## config.mk

```make
export PLATFORM = ihp-sg13g2
export DESIGN_NAME = mult_seq_16b
export DESIGN_NICKNAME = d
export VERILOG_FILES = /design/src/rtl/mult_seq_16b.sv
export SDC_FILE = /design/constraint.sdc
export NUM_CORES = 1
export LEC_CHECK = 0
export BUFFER_PORTS_ARGS = -buffer_cell sg13g2_buf_4
export CAP_MARGIN = 40
export CELL_PAD_IN_SITES_DETAIL_PLACEMENT = 1
export CELL_PAD_IN_SITES_GLOBAL_PLACEMENT = 2
export CORE_AREA = 35 35 165 168
export CTS_BUF_LIST = sg13g2_buf_8 sg13g2_buf_16
export CTS_CLUSTER_DIAMETER = 50
export DETAILED_ROUTE_END_ITERATION = 10
export DIE_AREA = 0 0 200 203
export PLACE_DENSITY_LB_ADDON = 0.1
export SETUP_SLACK_MARGIN = 0.02
export SLEW_MARGIN = 20
export SYNTH_ARGS = -nofsm -noshare
export SYNTH_HDL_FRONTEND = slang
export SYNTH_SLANG_ARGS = --single-unit
```

## constraint.sdc

```tcl
create_clock -name clk -period 2.3 [get_ports clk]
set_clock_uncertainty 0.1 [all_clocks]
set_input_delay 0.46 -clock clk [delete_from_list [all_inputs] [get_ports clk]]
set_output_delay 0.46 -clock clk [all_outputs]
set_load 0.005 [all_outputs]
```

## src/rtl/mult_seq_16b.sv

```systemverilog
// Sequential 16x16 unsigned shift-add multiplier built around a single cla_16b adder.
// Also holds cla_16b, a two-level 4-bit-group carry-lookahead adder.

module cla_16b (
    input  logic [15:0] a,
    input  logic [15:0] b,
    input  logic        cIn,
    output logic [15:0] sum,
    output logic        cOut
);
    logic [15:0] g, p, c;
    logic [3:0]  gg, gp, gc, cin_grp;

    function automatic logic [2:0] look3(input logic [2:0] gi, input logic [2:0] pi,
                                         input logic ci);
        logic [2:0] co;
        co[0] = gi[0] | (pi[0] & ci);
        co[1] = gi[1] | (pi[1] & gi[0]) | (pi[1] & pi[0] & ci);
        co[2] = gi[2] | (pi[2] & gi[1]) | (pi[2] & pi[1] & gi[0]) | (&pi & ci);
        return co;
    endfunction

    function automatic logic [3:0] look4(input logic [3:0] gi, input logic [3:0] pi,
                                         input logic ci);
        logic c4;
        c4 = gi[3] | (pi[3] & gi[2]) | (pi[3] & pi[2] & gi[1])
           | (pi[3] & pi[2] & pi[1] & gi[0]) | (&pi & ci);
        return {c4, look3(gi[2:0], pi[2:0], ci)};
    endfunction

    assign g = a & b;
    assign p = a ^ b;

    always_comb begin
        gg = '0;
        gp = '0;
        for (int k = 0; k < 4; k++) begin
            gg[k] = g[4*k+3] | (p[4*k+3] & g[4*k+2]) | (&p[4*k+3 -: 2] & g[4*k+1])
                  | (&p[4*k+3 -: 3] & g[4*k]);
            gp[k] = &p[4*k +: 4];
        end
    end

    // Second lookahead level resolves every group carry-in directly from cIn.
    assign gc      = look4(gg, gp, cIn);
    assign cin_grp = {gc[2:0], cIn};

    always_comb begin
        c = '0;
        for (int k = 0; k < 4; k++) begin
            c[4*k]       = cin_grp[k];
            c[4*k+1 +: 3] = look3(g[4*k +: 3], p[4*k +: 3], cin_grp[k]);
        end
    end

    assign sum  = p ^ c;
    assign cOut = gc[3];
endmodule

module mult_seq_16b #(
    parameter int unsigned N = 16
) (
    input  logic           clk,
    input  logic           rst,
    input  logic           start,
    input  logic [N-1:0]   in1,
    input  logic [N-1:0]   in2,
    output logic           busy,
    output logic           done,
    output logic [2*N-1:0] product
);
    typedef enum logic [1:0] {StIdle, StBusy, StDone} state_e;

    state_e       state_q, state_d;
    logic [N-1:0] mcand_q, mcand_d;
    logic [N-1:0] acc_hi_q, acc_hi_d;
    logic [N-1:0] acc_lo_q, acc_lo_d;
    logic [3:0]   cnt_q, cnt_d;
    logic [N-1:0] addend, sum;
    logic         cout;

    assign addend = acc_lo_q[0] ? mcand_q : '0;

    cla_16b u_cla (
        .a    (acc_hi_q),
        .b    (addend),
        .cIn  (1'b0),
        .sum  (sum),
        .cOut (cout)
    );

    always_comb begin
        state_d  = state_q;
        mcand_d  = mcand_q;
        acc_hi_d = acc_hi_q;
        acc_lo_d = acc_lo_q;
        cnt_d    = cnt_q;
        unique case (state_q)
            StIdle: begin
                if (start) begin
                    mcand_d  = in1;
                    acc_hi_d = '0;
                    acc_lo_d = in2;
                    cnt_d    = '0;
                    state_d  = StBusy;
                end
            end
            StBusy: begin
                // Carry-out becomes the new MSB so the full 32-bit product survives.
                acc_hi_d = {cout, sum[N-1:1]};
                acc_lo_d = {sum[0], acc_lo_q[N-1:1]};
                cnt_d    = cnt_q + 4'd1;
                if (cnt_q == 4'd15) begin
                    state_d = StDone;
                end
            end
            StDone:  state_d = StIdle;
            default: state_d = StIdle;
        endcase
    end

    always_ff @(posedge clk) begin
        if (rst) begin
            state_q  <= StIdle;
            mcand_q  <= '0;
            acc_hi_q <= '0;
            acc_lo_q <= '0;
            cnt_q    <= '0;
        end else begin
            state_q  <= state_d;
            mcand_q  <= mcand_d;
            acc_hi_q <= acc_hi_d;
            acc_lo_q <= acc_lo_d;
            cnt_q    <= cnt_d;
        end
    end

    assign busy    = (state_q != StIdle);
    assign done    = (state_q == StDone);
    assign product = {acc_hi_q, acc_lo_q};
endmodule

```

## ihp-sg13g2_excerpts/config.mk

```make
# From ihp-sg13g2/config.mk (excerpt)
# The design's config.mk overrides what is set with ?=.
export DONT_USE_CELLS += \
sg13g2_lgcp_1 \
sg13g2_sighold \
sg13g2_slgcp_1 \
sg13g2_dfrbp_2
export IO_PLACER_V ?= Metal2
export IO_PLACER_H ?= Metal3
export MIN_ROUTING_LAYER    ?= Metal2
export MAX_ROUTING_LAYER    ?= Metal5
```

## ihp-sg13g2_excerpts/tech.lef

```lef
# From ihp-sg13g2/lef/sg13g2_tech.lef (excerpt)
LAYER Metal2
  TYPE ROUTING ;
  DIRECTION VERTICAL ;
  PITCH 0.48 ;
  WIDTH 0.20 ;
END Metal2
LAYER Metal3
  TYPE ROUTING ;
  DIRECTION HORIZONTAL ;
  PITCH 0.42 ;
  WIDTH 0.20 ;
END Metal3
LAYER Metal4
  TYPE ROUTING ;
  DIRECTION VERTICAL ;
  PITCH 0.48 ;
  WIDTH 0.20 ;
END Metal4
LAYER Metal5
  TYPE ROUTING ;
  DIRECTION HORIZONTAL ;
  PITCH 0.42 ;
  WIDTH 0.20 ;
END Metal5
# From ihp-sg13g2/lef/sg13g2_stdcell.lef (excerpt)
SITE CoreSite
  CLASS CORE ;
  SIZE 0.48 BY 3.78 ;
END CoreSite
```

## ihp-sg13g2_excerpts/setRC.tcl

```tcl
# From ihp-sg13g2/setRC.tcl (excerpt)
# kohm/um and pF/um, for estimates until the routed wires are extracted.
set_layer_rc -layer Metal2 -resistance 2.53519E-03 -capacitance 1.69121E-04
set_layer_rc -layer Metal3 -resistance 1.54329E-03 -capacitance 1.82832E-04
set_layer_rc -layer Metal4 -resistance 6.31424E-04 -capacitance 1.66454E-04
set_layer_rc -layer Metal5 -resistance 6.84051E-04 -capacitance 8.57431E-05
set_wire_rc -signal -resistance 2.07259E-03 -capacitance 1.73072E-04
set_wire_rc -clock -resistance 2.48603E-03 -capacitance 1.44812E-04
```

## ihp-sg13g2_excerpts/cells.lib

```liberty
/* An excerpt, not the whole library; the values are those that the flow read. Cells: for some kinds
   of gate, the type with the most instances after synthesis of run 1. Some cells of the worst setup
   path after layout of run 1 are included. Some of that path's arcs have their delay table, in
   full. Of an arc's conditions, only those that set its delay on the path are kept. Everything else
   is left out. */
/* ihp-sg13g2/lib/sg13g2_stdcell_typ_1p20V_25C.lib */
library (sg13g2_stdcell_typ_1p20V_25C) {
  delay_model : table_lookup;
  capacitive_load_unit (1,pf);
  leakage_power_unit : "1pW";
  time_unit : "1ns";
  voltage_unit : "1V";
  input_threshold_pct_fall : 50;
  input_threshold_pct_rise : 50;
  nom_temperature : 25;
  nom_voltage : 1.2;
  output_threshold_pct_fall : 50;
  output_threshold_pct_rise : 50;
  slew_lower_threshold_pct_fall : 20;
  slew_lower_threshold_pct_rise : 20;
  slew_upper_threshold_pct_fall : 80;
  slew_upper_threshold_pct_rise : 80;
  operating_conditions (sg13g2_stdcell_typ_1p20V_25C) {
    process : 1;
    temperature : 25;
    voltage : 1.2;
  }
  lu_table_template (TIMING_DELAY_7x7ds1) {
    variable_1 : input_net_transition;
    variable_2 : total_output_net_capacitance;
  }
  cell (sg13g2_a21oi_1) {
    area : 9.072;
    cell_leakage_power : 114.477;
    pin (Y) {
      direction : "output";
      function : "!((A1*A2)+B1)";
    }
    pin (A1) {
      direction : "input";
      capacitance : 0.00301392;
      rise_capacitance : 0.00298592;
      fall_capacitance : 0.00304192;
    }
    pin (A2) {
      direction : "input";
      capacitance : 0.00304949;
      rise_capacitance : 0.00309582;
      fall_capacitance : 0.00300316;
    }
    pin (B1) {
      direction : "input";
      capacitance : 0.00287829;
      rise_capacitance : 0.0029488;
      fall_capacitance : 0.00280779;
    }
  }
  cell (sg13g2_a221oi_1) {
    area : 14.5152;
    pin (Y) {
      direction : "output";
      function : "!((A1*A2)+(B1*B2)+C1)";
      timing () {
        related_pin : "B2";
        timing_sense : negative_unate;
        timing_type : combinational;
        when : "(A1 * !A2 * B1 * !C1)";
        cell_rise (TIMING_DELAY_7x7ds1) {
          index_1 ("0.0186, 0.0966, 0.174, 0.3294, 0.6408, 1.263, 2.5074");
          index_2 ("0.001, 0.0234, 0.039, 0.0648, 0.108, 0.18, 0.3");
          values ( \
            "0.107336, 0.3069, 0.444153, 0.670791, 1.05023, 1.68157, 2.73412", \
            "0.136267, 0.33759, 0.475176, 0.70241, 1.08132, 1.71433, 2.76564", \
            "0.157489, 0.364341, 0.502094, 0.729024, 1.10886, 1.74051, 2.79396", \
            "0.190059, 0.415989, 0.55627, 0.784059, 1.16386, 1.79589, 2.8489", \
            "0.23475, 0.5061, 0.657984, 0.894278, 1.27707, 1.90975, 2.9628", \
            "0.292029, 0.639331, 0.81966, 1.08393, 1.48967, 2.13348, 3.18669", \
            "0.375875, 0.83052, 1.06028, 1.38107, 1.84952, 2.54799, 3.6347" \
          );
        }
      }
    }
    pin (A1) {
      direction : "input";
      capacitance : 0.00296655;
      rise_capacitance : 0.00294125;
      fall_capacitance : 0.00299185;
    }
    pin (A2) {
      direction : "input";
      capacitance : 0.00300247;
      rise_capacitance : 0.00305076;
      fall_capacitance : 0.00295419;
    }
    pin (B1) {
      direction : "input";
      capacitance : 0.00292453;
      rise_capacitance : 0.00291621;
      fall_capacitance : 0.00293285;
    }
    pin (B2) {
      direction : "input";
      capacitance : 0.00302059;
      rise_capacitance : 0.00308525;
      fall_capacitance : 0.00295594;
    }
    pin (C1) {
      direction : "input";
      capacitance : 0.0028559;
      rise_capacitance : 0.00293337;
      fall_capacitance : 0.00277843;
    }
  }
  cell (sg13g2_buf_1) {
    area : 7.2576;
    cell_leakage_power : 110.317;
    pin (X) {
      direction : "output";
      function : "A";
    }
    pin (A) {
      direction : "input";
      capacitance : 0.00226339;
      rise_capacitance : 0.00229273;
      fall_capacitance : 0.00223405;
    }
  }
  cell (sg13g2_dfrbpq_1) {
    area : 48.9888;
    cell_leakage_power : 510.516;
    pin (Q) {
      direction : "output";
      function : "IQ";
    }
    pin (CLK) {
      direction : "input";
      capacitance : 0.00276968;
      rise_capacitance : 0.00296935;
      fall_capacitance : 0.00253673;
    }
    pin (D) {
      direction : "input";
      capacitance : 0.00141962;
      rise_capacitance : 0.00140953;
      fall_capacitance : 0.00142972;
    }
    pin (RESET_B) {
      direction : "input";
      capacitance : 0.00508666;
      rise_capacitance : 0.00509659;
      fall_capacitance : 0.00507838;
    }
    ff (IQ,IQN) {
      clear : "RESET_B'";
      clocked_on : "CLK";
      next_state : "D";
    }
  }
  cell (sg13g2_nand2_1) {
    area : 7.2576;
    cell_leakage_power : 81.2456;
    pin (Y) {
      direction : "output";
      function : "!(A*B)";
    }
    pin (A) {
      direction : "input";
      capacitance : 0.00288593;
      rise_capacitance : 0.00292764;
      fall_capacitance : 0.00284422;
    }
    pin (B) {
      direction : "input";
      capacitance : 0.00297812;
      rise_capacitance : 0.00309603;
      fall_capacitance : 0.0028602;
    }
  }
  cell (sg13g2_nor2_1) {
    area : 7.2576;
    cell_leakage_power : 82.9235;
    pin (Y) {
      direction : "output";
      function : "!(A+B)";
    }
    pin (A) {
      direction : "input";
      capacitance : 0.00304068;
      rise_capacitance : 0.00301218;
      fall_capacitance : 0.00306918;
    }
    pin (B) {
      direction : "input";
      capacitance : 0.00291906;
      rise_capacitance : 0.00299277;
      fall_capacitance : 0.00284534;
    }
  }
  cell (sg13g2_or3_1) {
    area : 12.7008;
    pin (X) {
      direction : "output";
      function : "(A+B+C)";
      timing () {
        related_pin : "A";
        timing_sense : positive_unate;
        timing_type : combinational;
        cell_fall (TIMING_DELAY_7x7ds1) {
          index_1 ("0.0186, 0.0966, 0.174, 0.3294, 0.6408, 1.263, 2.5074");
          index_2 ("0.001, 0.0234, 0.039, 0.0648, 0.108, 0.18, 0.3");
          values ( \
            "0.132965, 0.207909, 0.245782, 0.305111, 0.401713, 0.561634, 0.828192", \
            "0.159973, 0.235072, 0.273302, 0.332383, 0.429097, 0.589222, 0.855583", \
            "0.178827, 0.255109, 0.293378, 0.352727, 0.449475, 0.60967, 0.876495", \
            "0.206622, 0.286128, 0.324857, 0.384753, 0.481679, 0.642128, 0.908467", \
            "0.24427, 0.330144, 0.37013, 0.430836, 0.528326, 0.689079, 0.955634", \
            "0.289258, 0.387902, 0.430569, 0.492616, 0.591322, 0.751431, 1.01868", \
            "0.342983, 0.462711, 0.511699, 0.57969, 0.682165, 0.843963, 1.11106" \
          );
        }
      }
    }
    pin (A) {
      direction : "input";
      capacitance : 0.00259423;
      rise_capacitance : 0.00260481;
      fall_capacitance : 0.00258366;
    }
    pin (B) {
      direction : "input";
      capacitance : 0.00252763;
      rise_capacitance : 0.00256438;
      fall_capacitance : 0.00249088;
    }
    pin (C) {
      direction : "input";
      capacitance : 0.00240308;
      rise_capacitance : 0.00249939;
      fall_capacitance : 0.00230678;
    }
  }
}
```

# Cells and area after synthesis of run 1, for the excerpt's cell types
synth_cell_usage:
  columns: ["cell", "count", "area_um2"]
  rows:
  - ["nand2_1", 98, 711.2]
  - ["a21oi_1", 56, 508.0]
  - ["dfrbpq_1", 54, 2645.4]
  - ["nor2_1", 51, 370.1]
  - ["buf_1", 22, 159.7]
  - ["a221oi_1", 5, 72.6]
  - ["or3_1", 1, 12.7]
  - ["types not in the excerpt (21)", 119, 1314.8]
  - ["total", 406, 5794.6]

# Worst setup path after layout of run 1, arc by arc
# With extracted wires. A load is pins plus wire; the timer also models wire resistance, so a delay can differ from the table's value at that load.
layout_launch:
  path_kind: "register -> register"
  launch_clk_at_ns: 0.1726
layout_arcs:
  columns: ["cell", "arc", "edge_in_out", "input_wire_delay_ns", "input_transition_ns", "fanout", "load_cap_pF", "arc_delay_ns"]
  rows:
  - ["dfrbpq_2", "CLK->Q", "rise->fall", 0.0000, 0.0300, 4, 0.0194, 0.1974]
  - ["a22oi_1", "A2->Y", "fall->rise", 0.0001, 0.0424, 1, 0.0041, 0.0889]
  - ["or2_2", "A->X", "rise->rise", 0.0000, 0.0760, 2, 0.0143, 0.1180]
  - ["a21oi_2", "A1->Y", "rise->fall", 0.0002, 0.0428, 5, 0.0221, 0.0915]
  - ["a221oi_1", "A1->Y", "fall->rise", 0.0003, 0.0822, 2, 0.0117, 0.2264]
  - ["o21ai_1", "A2->Y", "rise->fall", 0.0002, 0.2062, 3, 0.0126, 0.1452]
  - ["a221oi_1", "A2->Y", "fall->rise", 0.0002, 0.1033, 2, 0.0068, 0.2024]
  - ["or3_2", "C->X", "rise->rise", 0.0000, 0.1512, 3, 0.0140, 0.1475]
  - ["o21ai_1", "A1->Y", "rise->fall", 0.0002, 0.0451, 2, 0.0076, 0.0842]
  - ["buf_1", "A->X", "fall->fall", 0.0001, 0.0635, 1, 0.0046, 0.0804]
  - ["a221oi_1", "B2->Y", "fall->rise", 0.0000, 0.0253, 1, 0.0064, 0.1574]
  - ["nand4_1", "B->Y", "rise->fall", 0.0001, 0.1446, 2, 0.0068, 0.1578]
  - ["buf_1", "A->X", "fall->fall", 0.0000, 0.1230, 1, 0.0058, 0.1044]
  - ["or3_1", "A->X", "fall->fall", 0.0001, 0.0304, 1, 0.0034, 0.1450]
  - ["nand3_1", "A->Y", "fall->rise", 0.0000, 0.0375, 1, 0.0017, 0.0336]
layout_path_end:
  arrival_time_ns: 2.1544
  t_required_ns: 2.2571
  slack_ns: 0.1027

==> results of run 1 <==
[routing by layer]
layer | up-vias | share of wire | GRT usage
Metal1 | 1664 | - | -
Metal2 | 1299 | 0.56 | 0.119
Metal3 | 8 | 0.44 | 0.0757
Metal4 | 0 | 0.0027 | 0
Metal5 | - | 0 | 0
[stage by stage]
| stage | hold WS, ns | util |
|---|---|---|
| global route | 0.214 | 0.454 |
| detailed placement | 0.194 | 0.435 |
| floorplan | 0.178 | - |
| finish | 0.201 | 0.454 |
| global placement | 0.193 | 0.435 |
| CTS | 0.204 | 0.448 |
[cell usage after synthesis, drive strengths merged, types with 2 or more instances]
library cell  instances
a21o                  5
a21oi                57
a221oi                5
a22oi                17
and2                  5
buf                  23
dfrbpq               54
inv                   8
nand2                99
nand2b                7
nand3                 8
nand3b                4
nand4                 5
nor2                 51
nor2b                 3
nor3                  7
o21ai                10
or2                   6
or3                   2
xnor2                21
xor2                  7
[layout make-up]
cell class                 count  share of cell area
multi-input combinational    320               0.385
sequential                    54               0.351
timing repair buffer         116               0.177
tie                           54              0.0518
clock buffer                   9              0.0281
inverter                       8             0.00576
clock inverter                 2             0.00144
[repair_timing]
action                     CTS  global route
hold buffers                 0             0
pin swaps                    1            14
setup endpoints to repair    1             4
gates resized for setup      0             5
setup buffers                1            12
[logic make-up (layout without fill, tap and decap cells)]
kind of cell,after synthesis,count (layout)
DFF,54,54
AOI/OAI and AO/OA,94,94
xor gates and xnor gates,28,28
buffers and inverters,31,135
other,1,54
and+or+nand+nor,198,198
[where the power goes]
group | internal, mW | total [mW] | switching (mW)
clock network | 0.291 | 0.533 | 0.241
registers | 1.32 | 1.35 | 0.0272
logic | 0.0935 | 0.208 | 0.114
[registers in the layout (all words and copies together), names as in the netlist]
signal / cells
acc_hi_q: 16
state_q: 2
acc_lo_q: 16
cnt_q: 4
mcand_q: 16
[worst reg2reg max path: stages, from the launching register on]
cell and delay [ns]:
sg13g2_dfrbpq_2 0.20, sg13g2_a22oi_1 0.09, sg13g2_or2_2 0.12, sg13g2_a21oi_2 0.09, sg13g2_a221oi_1 0.23, sg13g2_o21ai_1 0.15, sg13g2_a221oi_1 0.20, sg13g2_or3_2 0.15
sg13g2_o21ai_1 0.08, sg13g2_buf_1 0.08, sg13g2_a221oi_1 0.16, sg13g2_nand4_1 0.16, sg13g2_buf_1 0.10, sg13g2_or3_1 0.15, sg13g2_nand3_1 0.03
[cells in the final DEF, fill, tap and decap left out]
cell	netlist	final
sg13g2_buf_2	0	1
sg13g2_dfrbpq_1	54	49
sg13g2_xnor2_1	21	21
sg13g2_a221oi_1	5	5
sg13g2_a21oi_1	56	56
sg13g2_nand2b_1	7	7
sg13g2_tiehi	1	54
sg13g2_or3_2	1	1
sg13g2_inv_1	8	10
sg13g2_or3_1	1	1
sg13g2_buf_8	1	9
sg13g2_nor2b_1	3	3
sg13g2_and2_1	5	5
sg13g2_nand4_1	5	5
sg13g2_xor2_1	7	7
sg13g2_buf_1	22	47
sg13g2_nor3_1	7	7
sg13g2_nand2_2	1	1
sg13g2_a21o_1	5	5
sg13g2_nand3b_1	4	4
sg13g2_nor4_2	1	1
sg13g2_dfrbpq_2	0	5
sg13g2_or2_1	5	5
sg13g2_nor2_1	51	51
sg13g2_nand2_1	98	98
sg13g2_or2_2	1	1
sg13g2_a21oi_2	1	1
sg13g2_a22oi_1	17	17
sg13g2_buf_4	0	68
sg13g2_o21ai_1	10	10
sg13g2_nand3_1	8	8
[path summary, 6_finish.rpt]
path	to	depth (start not counted)
worst max-delay path	acc_hi_q[14]$_SDFFE_PP0P_	14
worst min-delay path	mcand_q[15]$_SDFFE_PP0P_	2
worst max register to register	acc_hi_q[14]$_SDFFE_PP0P_	14
worst min register to register	mcand_q[15]$_SDFFE_PP0P_	2
==> summary by stage, run 1 <==
Worst setup path
Walking the worst path, the cells encountered are a22oi_1 > or2_2 > a21oi_2 > a221oi_1 > o21ai_1 > a221oi_1 > or3_2 > o21ai_1 > buf_1 > a221oi_1 > nand4_1 > buf_1 > or3_1 > nand3_1. The critical path is of the register to register type. The kind of cell with the highest combined delay along the critical path is compound AO/OA/AOI/OAI gates. The largest single stage delay on the critical path is 0.23 ns. The most numerous cell type found on the critical path is sg13g2_a221oi_1. The worst setup path is launched from a register.

For the worst setup path, the data arrival time is 2.15 ns. The master of the slowest instance on the critical path is sg13g2_a221oi_1. In this run the worst setup path begins at mcand_q[0]$_SDFFE_PP0P_. The maximum fanout along the worst path is 5. The buffers plus inverters on the worst setup path is 2. In this run the critical register-to-register path is launched from mcand_q[0]$_SDFFE_PP0P_.

The internal reg-to-reg setup slack is 0.10 ns. The capturing element type of the critical path is a register. STA puts the critical path data required time at 2.26 ns.

Global route
Global routing finished with a remaining overflow of 0. The number of antenna violations at the first check in global routing was 0. The global routing usage summed across all routing layers is 0.0476. The wire length of the first global-routing pass is 22.1 mm.

The maximum number of pins on one net before global-route repair is 9. The number of global-route vias before repair was 3272.

Synth
The most used flip-flop cell after synthesis is sg13g2_dfrbpq_1. The share of synthesized area in the top cell type comes to 0.457. Of the total synthesized cell area, the portion taken by XOR and XNOR cells is 0.0701.

The mapped cell area is 0.00580 sq mm. The count of cell types in the netlist is 28. The share of the synthesized area in compound gates (AO/OA/AOI/OAI) is 0.161. Of the total synthesized cell area, the portion taken by AND, OR, NAND and NOR gates is 0.272.

After synthesis, the largest family of logic cells by area is simple AND/OR/NAND/NOR gates. The leading area contributor after synthesis is sg13g2_dfrbpq_1. Sorting the synthesized cells by area gives the leading types as sg13g2_dfrbpq_1, sg13g2_nand2_1, sg13g2_a21oi_1. The number of warnings reported in the yosys synthesis log is 1.

The register area share after synthesis is 0.457. After synthesis, the share of cell area in mux cells is 0. In this run, synthesis produced a sequential element count of 54.

The post-synthesis instance total is 406. In this run the mean area of a mapped cell was 14.3 sq um.

Detailed routing
The number of iterations in the first detailed-routing pass is 4. After detailed routing, the Metal4 layer carries 39 um of wire. The final routed DRC violation total is 0. The routed design has 14.6 mm of wire. After detailed routing, the number of vias per cell comes to 5.28. The routed design uses 6.40 mm of Metal3 wire. After detailed routing, the wire length on Metal2 is 8.12 mm. Across all layers, the routed design uses 2971 vias.

The remaining antenna violation count is 0. Dividing the detail-routed wire length by the instance count gives 25.9 um. The violation count after the first detailed-routing iteration is 127.

STA
Derived from the worst setup path, the maximum achievable clock frequency is 455 MHz. After routing, the total negative slack on setup checks comes to 0 ns. The count of endpoints failing hold in the final timing report came to 0. The max-fanout violation count is 0. For the pin with the worst max-slew slack, the measured transition is 0.314 ns. The post-route clock period utilization is 0.955.

The worst max-slew margin expressed relative to the limit is 0.875. The final critical-path setup slack is 0.103 ns. The smallest clock period supported by the final layout is computed as 2.20 ns. The number of pins exceeding their max-slew limit in the final report came to 0. The setup violation total in the final timing report is 0.

Pwr
The worst IR drop on VDD is 5.30 mV. Total power for the finished layout comes to 2.09 mW. The power density over the cells is 276 mW/mm^2. For this design the static power due to leakage is 553 nW.

Die
The floorplan step defined a die boundary enclosing 0.0406 sq mm. The horizontal extent of the die is 200 um. The initial standard-cell utilization of the core is 0.348.

From bottom edge to top edge, the die measures 203 um. The flow inserted 0 tap cells. The total area inside the core boundary comes to 0.0167 sq mm.

The I/O pin count is 69. The number of cell rows is 34.

Clock network
The TritonCTS sink count is 54. The maximum clock path buffer count is 2. Clock tree synthesis inserted a total of 9 buffers. The root buffer cell chosen for the clock tree is sg13g2_buf_8. The later pin in the worst-skew pair is clocked with a latency of 0.18 ns.

The H-tree generated during clock tree synthesis spans 3 levels. The clock input transition at the sequential cells of the worst setup and hold paths is 0.03 ns. TritonCTS built the clock tree.

Placed design
The HPWL after detailed placement is 11.7 mm. During placement, the flow inserted port buffers numbering 68. The final estimated routing congestion in global placement is 0.516. In this run, placement finished with an instance count of 539. The placed instances occupy a cell area of 0.00724 sq mm. The post-place setup slack is 0.0101 ns.

Flow run
The max-capacitance violation count is 0.

Min path
The classification of the worst-slack hold path is register to register. The launch instance of the worst min-delay path is mcand_q[15]$_SDFFE_PP0P_.

Final layout
The register area is 0.00265 sq mm. The total number of nets in the final design is 598. The non-filler instance count after layout is 563. The number of antenna diodes in the final layout is 0. The finished cells cover 0.00757 sq mm.

The area of combinational cells with multiple inputs is 0.00292 sq mm. In the final layout, the share of cells above drive strength 1 is 0.156. The layout overhead on the synthesized area is 30.6%. The filler cells instantiated in the layout total 1207.

Run status
The run finished with clean final reports.
Power figures use the tool's default switching activity.
==> run 2, diff against run 1 <==
--- a/config.mk
+++ b/config.mk
@@ -15,6 +15,7 @@
 export DETAILED_ROUTE_END_ITERATION = 10
 export DIE_AREA = 0 0 200 203
 export PLACE_DENSITY_LB_ADDON = 0.1
+export RECOVER_POWER = 100
 export SETUP_SLACK_MARGIN = 0.02
 export SLEW_MARGIN = 20
 export SYNTH_ARGS = -nofsm -noshare
==> run 2 against run 1 <==
Cell count is the same. Routed wire length grew 0.35%. Critical path depth is the same. Largest cell class unchanged. Design area shrank 0.60%. Non-clock buffer count is the same. Worst setup slack lost 0.017 ns.
==> summary by stage, run 2 (same netlist as run 1, synthesis figures left out) <==
Die
The well-tap cell count is 0 (unchanged). The horizontal extent of the die is 200 um (unchanged). The floorplan die area came to 0.0406 sq mm (unchanged).

The core region area is 0.0167 sq mm (unchanged). The initial standard-cell utilization of the core was 0.348 (unchanged). The I/O pin count is 69 (unchanged). The floorplan die height was 203 um (unchanged). The number of cell rows was 34 (unchanged).

STA
The final critical-path required period is 2.21 ns (+0.0172 ns). The number of pins exceeding their max-slew limit in the final report is 0 (unchanged). The worst max-slew margin expressed relative to the limit came to 0.876 (about the same).

The count of endpoints failing hold in the final timing report is 0 (unchanged). The max-fanout violation count is 0 (unchanged). The achievable frequency is 452 MHz (-0.78%). The setup violation total in the final timing report is 0 (unchanged). The post-route clock period utilization was 0.963 (+0.00749). The slew at the pin with the worst max-slew slack was 0.312 ns (-0.00196 ns).

Worst setup path
The delay of the slowest cell on the worst path came to 0.23 ns (about the same). The reg-to-reg critical path endpoint is acc_hi_q[14]$_SDFFE_PP0P_. The master of the slowest instance on the critical path is sg13g2_a221oi_1. The internal reg-to-reg setup slack was 0.09 ns (-0.02 ns). The most common cell type on the critical path is sg13g2_a221oi_1. The source of the worst register-to-register timing path is mcand_q[0]$_SDFFE_PP0P_. Walking the worst path, the cells encountered are a22oi_1 > or2_2 > a21oi_2 > a221oi_1 > o21ai_1 > a221oi_1 > or3_2 > o21ai_1 > buf_1 > a221oi_1 > nand4_1 > buf_1 > or3_1 > nand3_1.

The critical path is of the register to register type. The cell depth of the worst flop-to-flop path is 14 (unchanged). The required time of the critical path is 2.26 ns (about the same). Tracing the worst setup path back leads to its startpoint at mcand_q[0]$_SDFFE_PP0P_. The worst setup path is captured at a register. The worst endpoint data arrival time came to 2.17 ns (+0.02 ns). The buffers plus inverters on the worst setup path is 2 (unchanged).

The dominant delay contributor by cell family on the critical path is compound AO/OA/AOI/OAI gates. The startpoint kind of the worst setup timing path is a register. The maximum fanout along the worst path is 5 (unchanged).

Final layout
Relative to the synthesized area, the layout overhead comes to 29.8%. The core utilization of the finished layout is 0.452 (-0.00272). The register area came to 0.00265 sq mm (unchanged). The count of fill cells added during filler insertion was 1211 (+0.33%). The top cell types in the final layout, fill and taps aside, are sg13g2_nand2_1, sg13g2_a21oi_1, sg13g2_tiehi, sg13g2_buf_1, sg13g2_nor2_1. The library cell used most frequently in the layout, excluding fill and tap cells, is sg13g2_nand2_1. The total number of nets in the final design is 598 (unchanged). The largest registers in the layout are acc_hi_q: 16 flops, acc_lo_q: 16 flops, mcand_q: 16 flops. The area of combinational cells with multiple inputs was 0.00292 sq mm (unchanged). The number of antenna cells inserted is 0 (unchanged).

The share of layout cells above drive strength 1 was 0.0977 (-0.0586). The non-filler instance count after layout was 563 (unchanged).

Placed design
The final estimated routing congestion in global placement is 0.516 (unchanged). The HPWL after detailed placement came to 11.7 mm (unchanged). The count of input and output buffers is 68 (unchanged). The instance count after placement with tap cells included is 539 (unchanged).

Global route
The number of global-route vias before repair is 3272 (unchanged). The maximum number of pins on one net before global-route repair is 9 (unchanged). The global routing usage summed across all routing layers came to 0.0476 (unchanged). The number of antenna violations at the first check in global routing is 0 (unchanged). The wire length of the first global-routing pass is 22.1 mm (unchanged). The total grt overflow is 0 (unchanged).

Detailed routing
The routed length on Metal3 came to 6.43 mm (+0.52%). The routed wire length is 14.6 mm (+0.35%). The average wire per standard cell is 25.9 um (+0.35%). The remaining antenna violation count is 0 (unchanged). The total via count in the routed design is 2991 (+0.67%).

The violation count after the first detailed-routing iteration was 127 (unchanged). The routed via count divided by cell count came to 5.31 (+0.67%). The total routed wire length on the Metal2 layer is 8.13 mm (about the same). The wire length on Metal4 is 49 um (+26%).

The final routed DRC violation total was 0 (unchanged). The number of iterations in the first detailed-routing pass is 4 (unchanged).

Pwr
The sequential cell fraction of total power is 0.648 (+0.003). The net switching share of the total power is 0.183 (-0.000428). The net switching power of the design is 0.380 mW (-0.66%). The clock share of power is 0.256 (about the same).

The reported leakage power is 550 nW (-0.63%). The internal power component was 1.70 mW (-0.38%). The power density over the cells is 276 mW/mm^2 (+0.17%). The worst IR drop on VDD is 5.23 mV (-1.2%). The part of the total power dissipated in combinational logic was 0.097 (-0.002).

Clock network
The clock tree from TritonCTS is done. The clock input transition at the sequential cells of the worst setup and hold paths came to 0.03 ns (about the same). The TritonCTS sink count is 54 (unchanged). The insertion delay to the later sink of the worst-skew pair is 0.18 ns (about the same). The CTS root buffer is sg13g2_buf_8. The maximum clock path buffer count was 2 (unchanged). The number of H-tree levels is 3 (unchanged).

The number of buffers created by CTS is 9 (unchanged).

Flow run
The max-capacitance violation count is 0 (unchanged).

Min path
The worst hold path begins at mcand_q[15]$_SDFFE_PP0P_. The hold-critical path depth is 2 (unchanged). The endpoint of the worst hold path is mcand_q[15]$_SDFFE_PP0P_. The path class of the tightest hold or removal check is register to register.

Run status
The flow ran to the end, and the final reports show no timing, DRC or antenna violations.
[run 2: power groups by stage]
| stage | registers (mW) | clock network (mW) | logic (mW) |
|---|---|---|---|
| 2_1_floorplan | 1.35 | 0 | 0.108 |
| 3_3_place_gp | 1.36 | 0 | 0.207 |
| 3_5_place_dp | 1.36 | 0 | 0.211 |
| 4_1_cts | 1.35 | 0.554 | 0.212 |
| 5_1_grt | 1.35 | 0.583 | 0.231 |
| 6_report | 1.35 | 0.532 | 0.201 |
[run 2: worst max path at each step]
stage                                            to  cells after the start  slack, ns
after detailed placement  acc_hi_q[14]$_SDFFE_PP0P_                     12       0.01
after global placement    acc_hi_q[14]$_SDFFE_PP0P_                     12       0.13
after global routing      acc_hi_q[14]$_SDFFE_PP0P_                     14      -0.03
after floorplan           acc_hi_q[13]$_SDFFE_PP0P_                     12       0.33
after CTS                 acc_hi_q[15]$_SDFFE_PP0P_                     13       0.03
final                     acc_hi_q[14]$_SDFFE_PP0P_                     14       0.09
[run 2: repair_timing]
action,CTS,global route
hold buffers,0,0
endpoints found under the setup margin,1,4
hold endpoints to repair,0,0
pin swaps,1,14
gates resized for setup,0,5
setup buffers,1,12
[run 2: cell type report]
type | count | share of cell area
clock buffers | 9 | 0.0282
inverters | 8 | 0.00579
repair buffers | 116 | 0.172
multi-input cells | 320 | 0.388
flip-flops and latches | 54 | 0.353
tie cells | 54 | 0.0521
clock inverters | 2 | 0.00145
[run 2: worst reg2reg max path: stages, from the launching register on]
cell	delay (ns)
sg13g2_dfrbpq_2	0.20
sg13g2_a22oi_1	0.09
sg13g2_or2_2	0.12
sg13g2_a21oi_2	0.09
sg13g2_a221oi_1	0.23
sg13g2_o21ai_1	0.15
sg13g2_a221oi_1	0.20
sg13g2_or3_2	0.15
sg13g2_o21ai_1	0.08
sg13g2_buf_1	0.08
sg13g2_a221oi_1	0.17
sg13g2_nand4_1	0.17
sg13g2_buf_1	0.11
sg13g2_or3_1	0.15
sg13g2_nand3_1	0.03
[run 2: layer usage]
layer,track usage,up-vias,part of all wire
Metal5,0,-,0
Metal4,0,0,0.0034
Metal3,0.0757,4,0.44
Metal2,0.119,1321,0.56
Metal1,-,1666,-
[run 2: stage by stage]
stage | hold WS (ns) | power [mW] | setup WS, ns | setup TNS, ns | instance area [sq um]
2_1_floorplan | 0.178 | 1.46 | 0.327 | 0 | 6180
3_3_place_gp | 0.193 | 1.57 | 0.134 | 0 | 7240
3_5_place_dp | 0.194 | 1.57 | 0.0101 | 0 | 7240
4_1_cts | 0.204 | 2.11 | 0.0255 | 0 | 7470
5_1_grt | 0.214 | 2.16 | -0.0287 | -0.0443 | 7520
6_report | 0.199 | 2.08 | 0.0855 | 0 | 7520
==> run 3, diff against run 2 <==
--- a/config.mk
+++ b/config.mk
@@ -9,15 +9,16 @@
 export CAP_MARGIN = 40
 export CELL_PAD_IN_SITES_DETAIL_PLACEMENT = 1
 export CELL_PAD_IN_SITES_GLOBAL_PLACEMENT = 2
-export CORE_AREA = 35 35 165 168
+export CORE_AREA = 35 35 166 169
 export CTS_BUF_LIST = sg13g2_buf_8 sg13g2_buf_16
 export CTS_CLUSTER_DIAMETER = 50
 export DETAILED_ROUTE_END_ITERATION = 10
-export DIE_AREA = 0 0 200 203
+export DIE_AREA = 0 0 201 204
 export PLACE_DENSITY_LB_ADDON = 0.1
 export RECOVER_POWER = 100
 export SETUP_SLACK_MARGIN = 0.02
 export SLEW_MARGIN = 20
 export SYNTH_ARGS = -nofsm -noshare
 export SYNTH_HDL_FRONTEND = slang
+export SYNTH_HIERARCHICAL = 1
 export SYNTH_SLANG_ARGS = --single-unit
==> run 3 against run 2 <==
Via count down 3.3%. Critical path depth unchanged. First-iteration DRC count grew 3.9%. Power decreased by 1.9%. Critical endpoint unchanged. Largest cell class unchanged.
==> summary by stage, run 3 <==
Run status
The run finished with clean final reports.

Global route
The global routing usage summed across all routing layers came to 0.0455 (-0.00218). The number of global-route vias before repair is 3143 (-3.9%). The number of antenna violations at the first check in global routing was 0 (unchanged).

The total grt overflow was 0 (unchanged). The wire length of the first global-routing pass is 21.2 mm (-4.1%). The maximum number of pins on one net before global-route repair is 9 (unchanged).

Die
The floorplan die area is 0.0410 sq mm (+1.0%). The floorplan die height is 204 um (+0.49%). The initial standard-cell utilization of the core is 0.359 (+0.0106).

The I/O pin count is 69 (unchanged). The well-tap cell count is 0 (unchanged). The core region area is 0.0168 sq mm (+0.74%).

The number of cell rows is 34 (unchanged). The horizontal extent of the die is 201 um (+0.50%).

Final layout
The count of fill cells added during filler insertion is 1207 (-0.33%). In the final layout, the registers with the most flip-flops are acc_hi_q: 16 flops, acc_lo_q: 16 flops, mcand_q: 16 flops. The commonest non-fill, non-tap cell in the layout is sg13g2_tiehi. In the layout the commonest cells are sg13g2_tiehi, sg13g2_dfrbpq_1, sg13g2_nand2_1. The area of all placed cells without fillers is 0.00756 sq mm (+0.53%). The number of antenna cells inserted came to 0 (unchanged). The total number of nets in the final design is 568 (-5.0%). The share of layout cells above drive strength 1 is 0.101 (+0.00362).

From synthesis to final layout, the design area changed by 25.7%.

Placed design
The final estimated routing congestion in global placement came to 0.498 (-3.5%). The HPWL after detailed placement was 11.4 mm (-2.0%). The standard cell area after detailed placement is 0.00734 sq mm (+1.4%).

The count of input and output buffers is 68 (unchanged).

Pwr
The post-layout total power is 2.04 mW (-1.9%). The reported leakage power was 560 nW (+1.9%). The worst IR drop on VDD is 5.12 mV (-2.1%). The power density over the cells is 270 mW/mm^2 (-2.4%).

Synth
The area fraction of the dominant cell type after synthesis is 0.440 (-0.0168). The number of warnings reported in the yosys synthesis log was 4 (+3). The register area share after synthesis is 0.440 (-0.0168). After synthesis, the cell types taking the most area are sg13g2_dfrbpq_1, sg13g2_a22oi_1, sg13g2_nand2_1. sg13g2_dfrbpq_1 takes more of the synthesized area than any other cell. Among all flip-flop cells after synthesis, the most frequent one is sg13g2_dfrbpq_1. The count of cell types in the netlist is 36 (+29%).

The mean instance size in the synthesized netlist was 15.6 sq um (+9.2%). By count the netlist is led by sg13g2_dfrbpq_1, sg13g2_nand2_1, sg13g2_inv_1, sg13g2_a22oi_1, sg13g2_a21oi_1. The post-synthesis instance total was 386 (-4.9%).

The mapped cell area is 0.00602 sq mm (+3.8%). The total of flip-flops plus latches after synthesis is 54 (unchanged). The most common cell in the synthesized netlist is sg13g2_dfrbpq_1.

Min path
The classification of the worst-slack hold path is register to register.

Clock network
The CTS root buffer is sg13g2_buf_8. The maximum clock path buffer count came to 2 (unchanged). The clock input transition at the sequential cells of the worst setup and hold paths came to 0.03 ns (about the same).

The quantity of hold-fixing buffers added after cts is 0 (unchanged). TritonCTS built the clock tree. The TritonCTS sink count is 54 (unchanged).

The number of buffers created by CTS was 9 (unchanged). The insertion delay to the later sink of the worst-skew pair is 0.18 ns (about the same). The number of H-tree levels is 3 (unchanged).

Worst setup path
The worst setup path is of the register to register kind. The maximum fanout along the worst path is 8 (+3). The dominant delay contributor by cell family on the critical path is simple AND/OR/NAND/NOR gates. The worst setup path is captured at a register. Traced cell by cell, the critical path runs through and2_1 > a21oi_1 > inv_1 > a221oi_1 > buf_1 > o21ai_1 > nand4_1 > a21oi_2 > nor4_2 > nor4_1 > or4_1 > nor4_1 > a22oi_1 > inv_1. The delay of the slowest cell on the worst path came to 0.25 ns (+0.02 ns). The startpoint kind of the worst setup timing path is a register. Among all stages on the critical path, the largest delay is contributed by sg13g2_nor4_2. The buffers plus inverters on the worst setup path is 3 (+1). The required time of the critical path came to 2.26 ns (about the same). The worst endpoint data arrival time was 2.06 ns (-0.11 ns).

Detailed routing
The violation count after the first detailed-routing iteration is 132 (+3.9%). The remaining antenna violation count is 0 (unchanged). The average wire per standard cell is 25.8 um (-0.37%). The number of iterations in the first detailed-routing pass was 4 (unchanged). The final routed DRC violation total came to 0 (unchanged). The routed via count divided by cell count is 5.42 (+2.1%). The total via count in the routed design is 2891 (-3.3%). The routed wire length is 13.8 mm (-5.7%).

STA
The achievable frequency is 476 MHz (+5.3%). The post-route clock period utilization is 0.914 (-0.0488). The max-fanout violation count is 0 (unchanged). The count of endpoints failing hold in the final timing report came to 0 (unchanged). The worst max-slew margin expressed relative to the limit came to 0.807 (-0.0687). Setup repair after global routing left no endpoint under its margin. The setup violation total in the final timing report is 0 (unchanged). The final critical-path required period came to 2.10 ns (-0.112 ns). The number of pins exceeding their max-slew limit in the final report was 0 (unchanged). The slew at the pin with the worst max-slew slack came to 0.484 ns (+0.172 ns). The setup TNS after final layout is 0 ns (unchanged).

Flow run
The max-capacitance violation count is 0 (unchanged).
## run 3: worst paths after layout
kind                            startpoint                   endpoint  slack (ns)  cells past startpoint
setup / recovery  acc_lo_q[0]$_SDFFE_PP0P_  acc_hi_q[14]$_SDFFE_PP0P_        0.20                     14
hold / removal     mcand_q[3]$_SDFFE_PP0P_    mcand_q[3]$_SDFFE_PP0P_        0.20                      2
setup reg to reg  acc_lo_q[0]$_SDFFE_PP0P_  acc_hi_q[14]$_SDFFE_PP0P_        0.20                     14
hold reg to reg    mcand_q[3]$_SDFFE_PP0P_    mcand_q[3]$_SDFFE_PP0P_        0.20                      2
## run 3: timing repair
item,4_1_cts,5_1_grt
hold endpoints to repair,0,0
pin swaps,0,5
endpoints found under the setup margin,2,4
setup buffers,0,3
gates resized for setup,2,5
## run 3: where the power goes
group	total (mW)	internal [mW]	switching, mW
Sequential	1.34	1.32	0.0185
Combinational	0.178	0.0908	0.0867
Clock	0.525	0.291	0.233
Total	2.04	1.70	0.338
## run 3: worst reg2reg max path, stage delays in order, from the launching register on
cell             delay (ns)
sg13g2_dfrbpq_2        0.21
sg13g2_and2_1          0.14
sg13g2_a21oi_1         0.11
sg13g2_inv_1           0.05
sg13g2_a221oi_1        0.13
sg13g2_buf_1           0.14
sg13g2_o21ai_1         0.08
sg13g2_nand4_1         0.08
sg13g2_a21oi_2         0.06
sg13g2_nor4_2          0.25
sg13g2_nor4_1          0.12
sg13g2_or4_1           0.22
sg13g2_nor4_1          0.16
sg13g2_a22oi_1         0.10
sg13g2_inv_1           0.04
## run 3: cell families (layout without fill, tap and decap cells)
logic type      after synthesis  in the layout  share of synthesized area
flops                        54             54                      0.440
xor+xnor                     31             31                     0.0748
simple gates                137            137                      0.202
other cells                   2             58                    0.00241
mux                          16             16                     0.0483
buf+inv                      58            149                     0.0811
compound gates               88             88                      0.152
## run 3: final cells by class
| class | count | area, sq um | area share |
|---|---|---|---|
| clock inverter | 2 | 10.9 | 0.00144 |
| sequential | 54 | 2650 | 0.350 |
| tie | 58 | 421 | 0.0557 |
| timing repair buffer | 100 | 1170 | 0.155 |
| clock buffer | 9 | 212 | 0.0281 |
| multi-input combinational | 272 | 2890 | 0.383 |
| inverter | 38 | 207 | 0.0274 |
## run 3: metrics by stage
step | std cells | hold WS, ns | util | setup WS [ns]
after global placement | 519 | 0.186 | 0.437 | 0.128
after floorplan | 442 | 0.176 | - | 0.110
after global routing | 533 | 0.212 | 0.451 | 0.0460
after CTS | 530 | 0.195 | 0.452 | 0.0250
after detailed placement | 519 | 0.186 | 0.437 | 0.00496
final | 533 | 0.196 | 0.451 | 0.198
## run 3: routing by layer
metal | track usage | vias to the layer above | wire (um)
Metal3 | 0.0754 | 7 | 6160
Metal1 | - | 1592 | -
Metal5 | 0 | - | 0
Metal4 | 0 | 0 | 16
Metal2 | 0.109 | 1292 | 7600
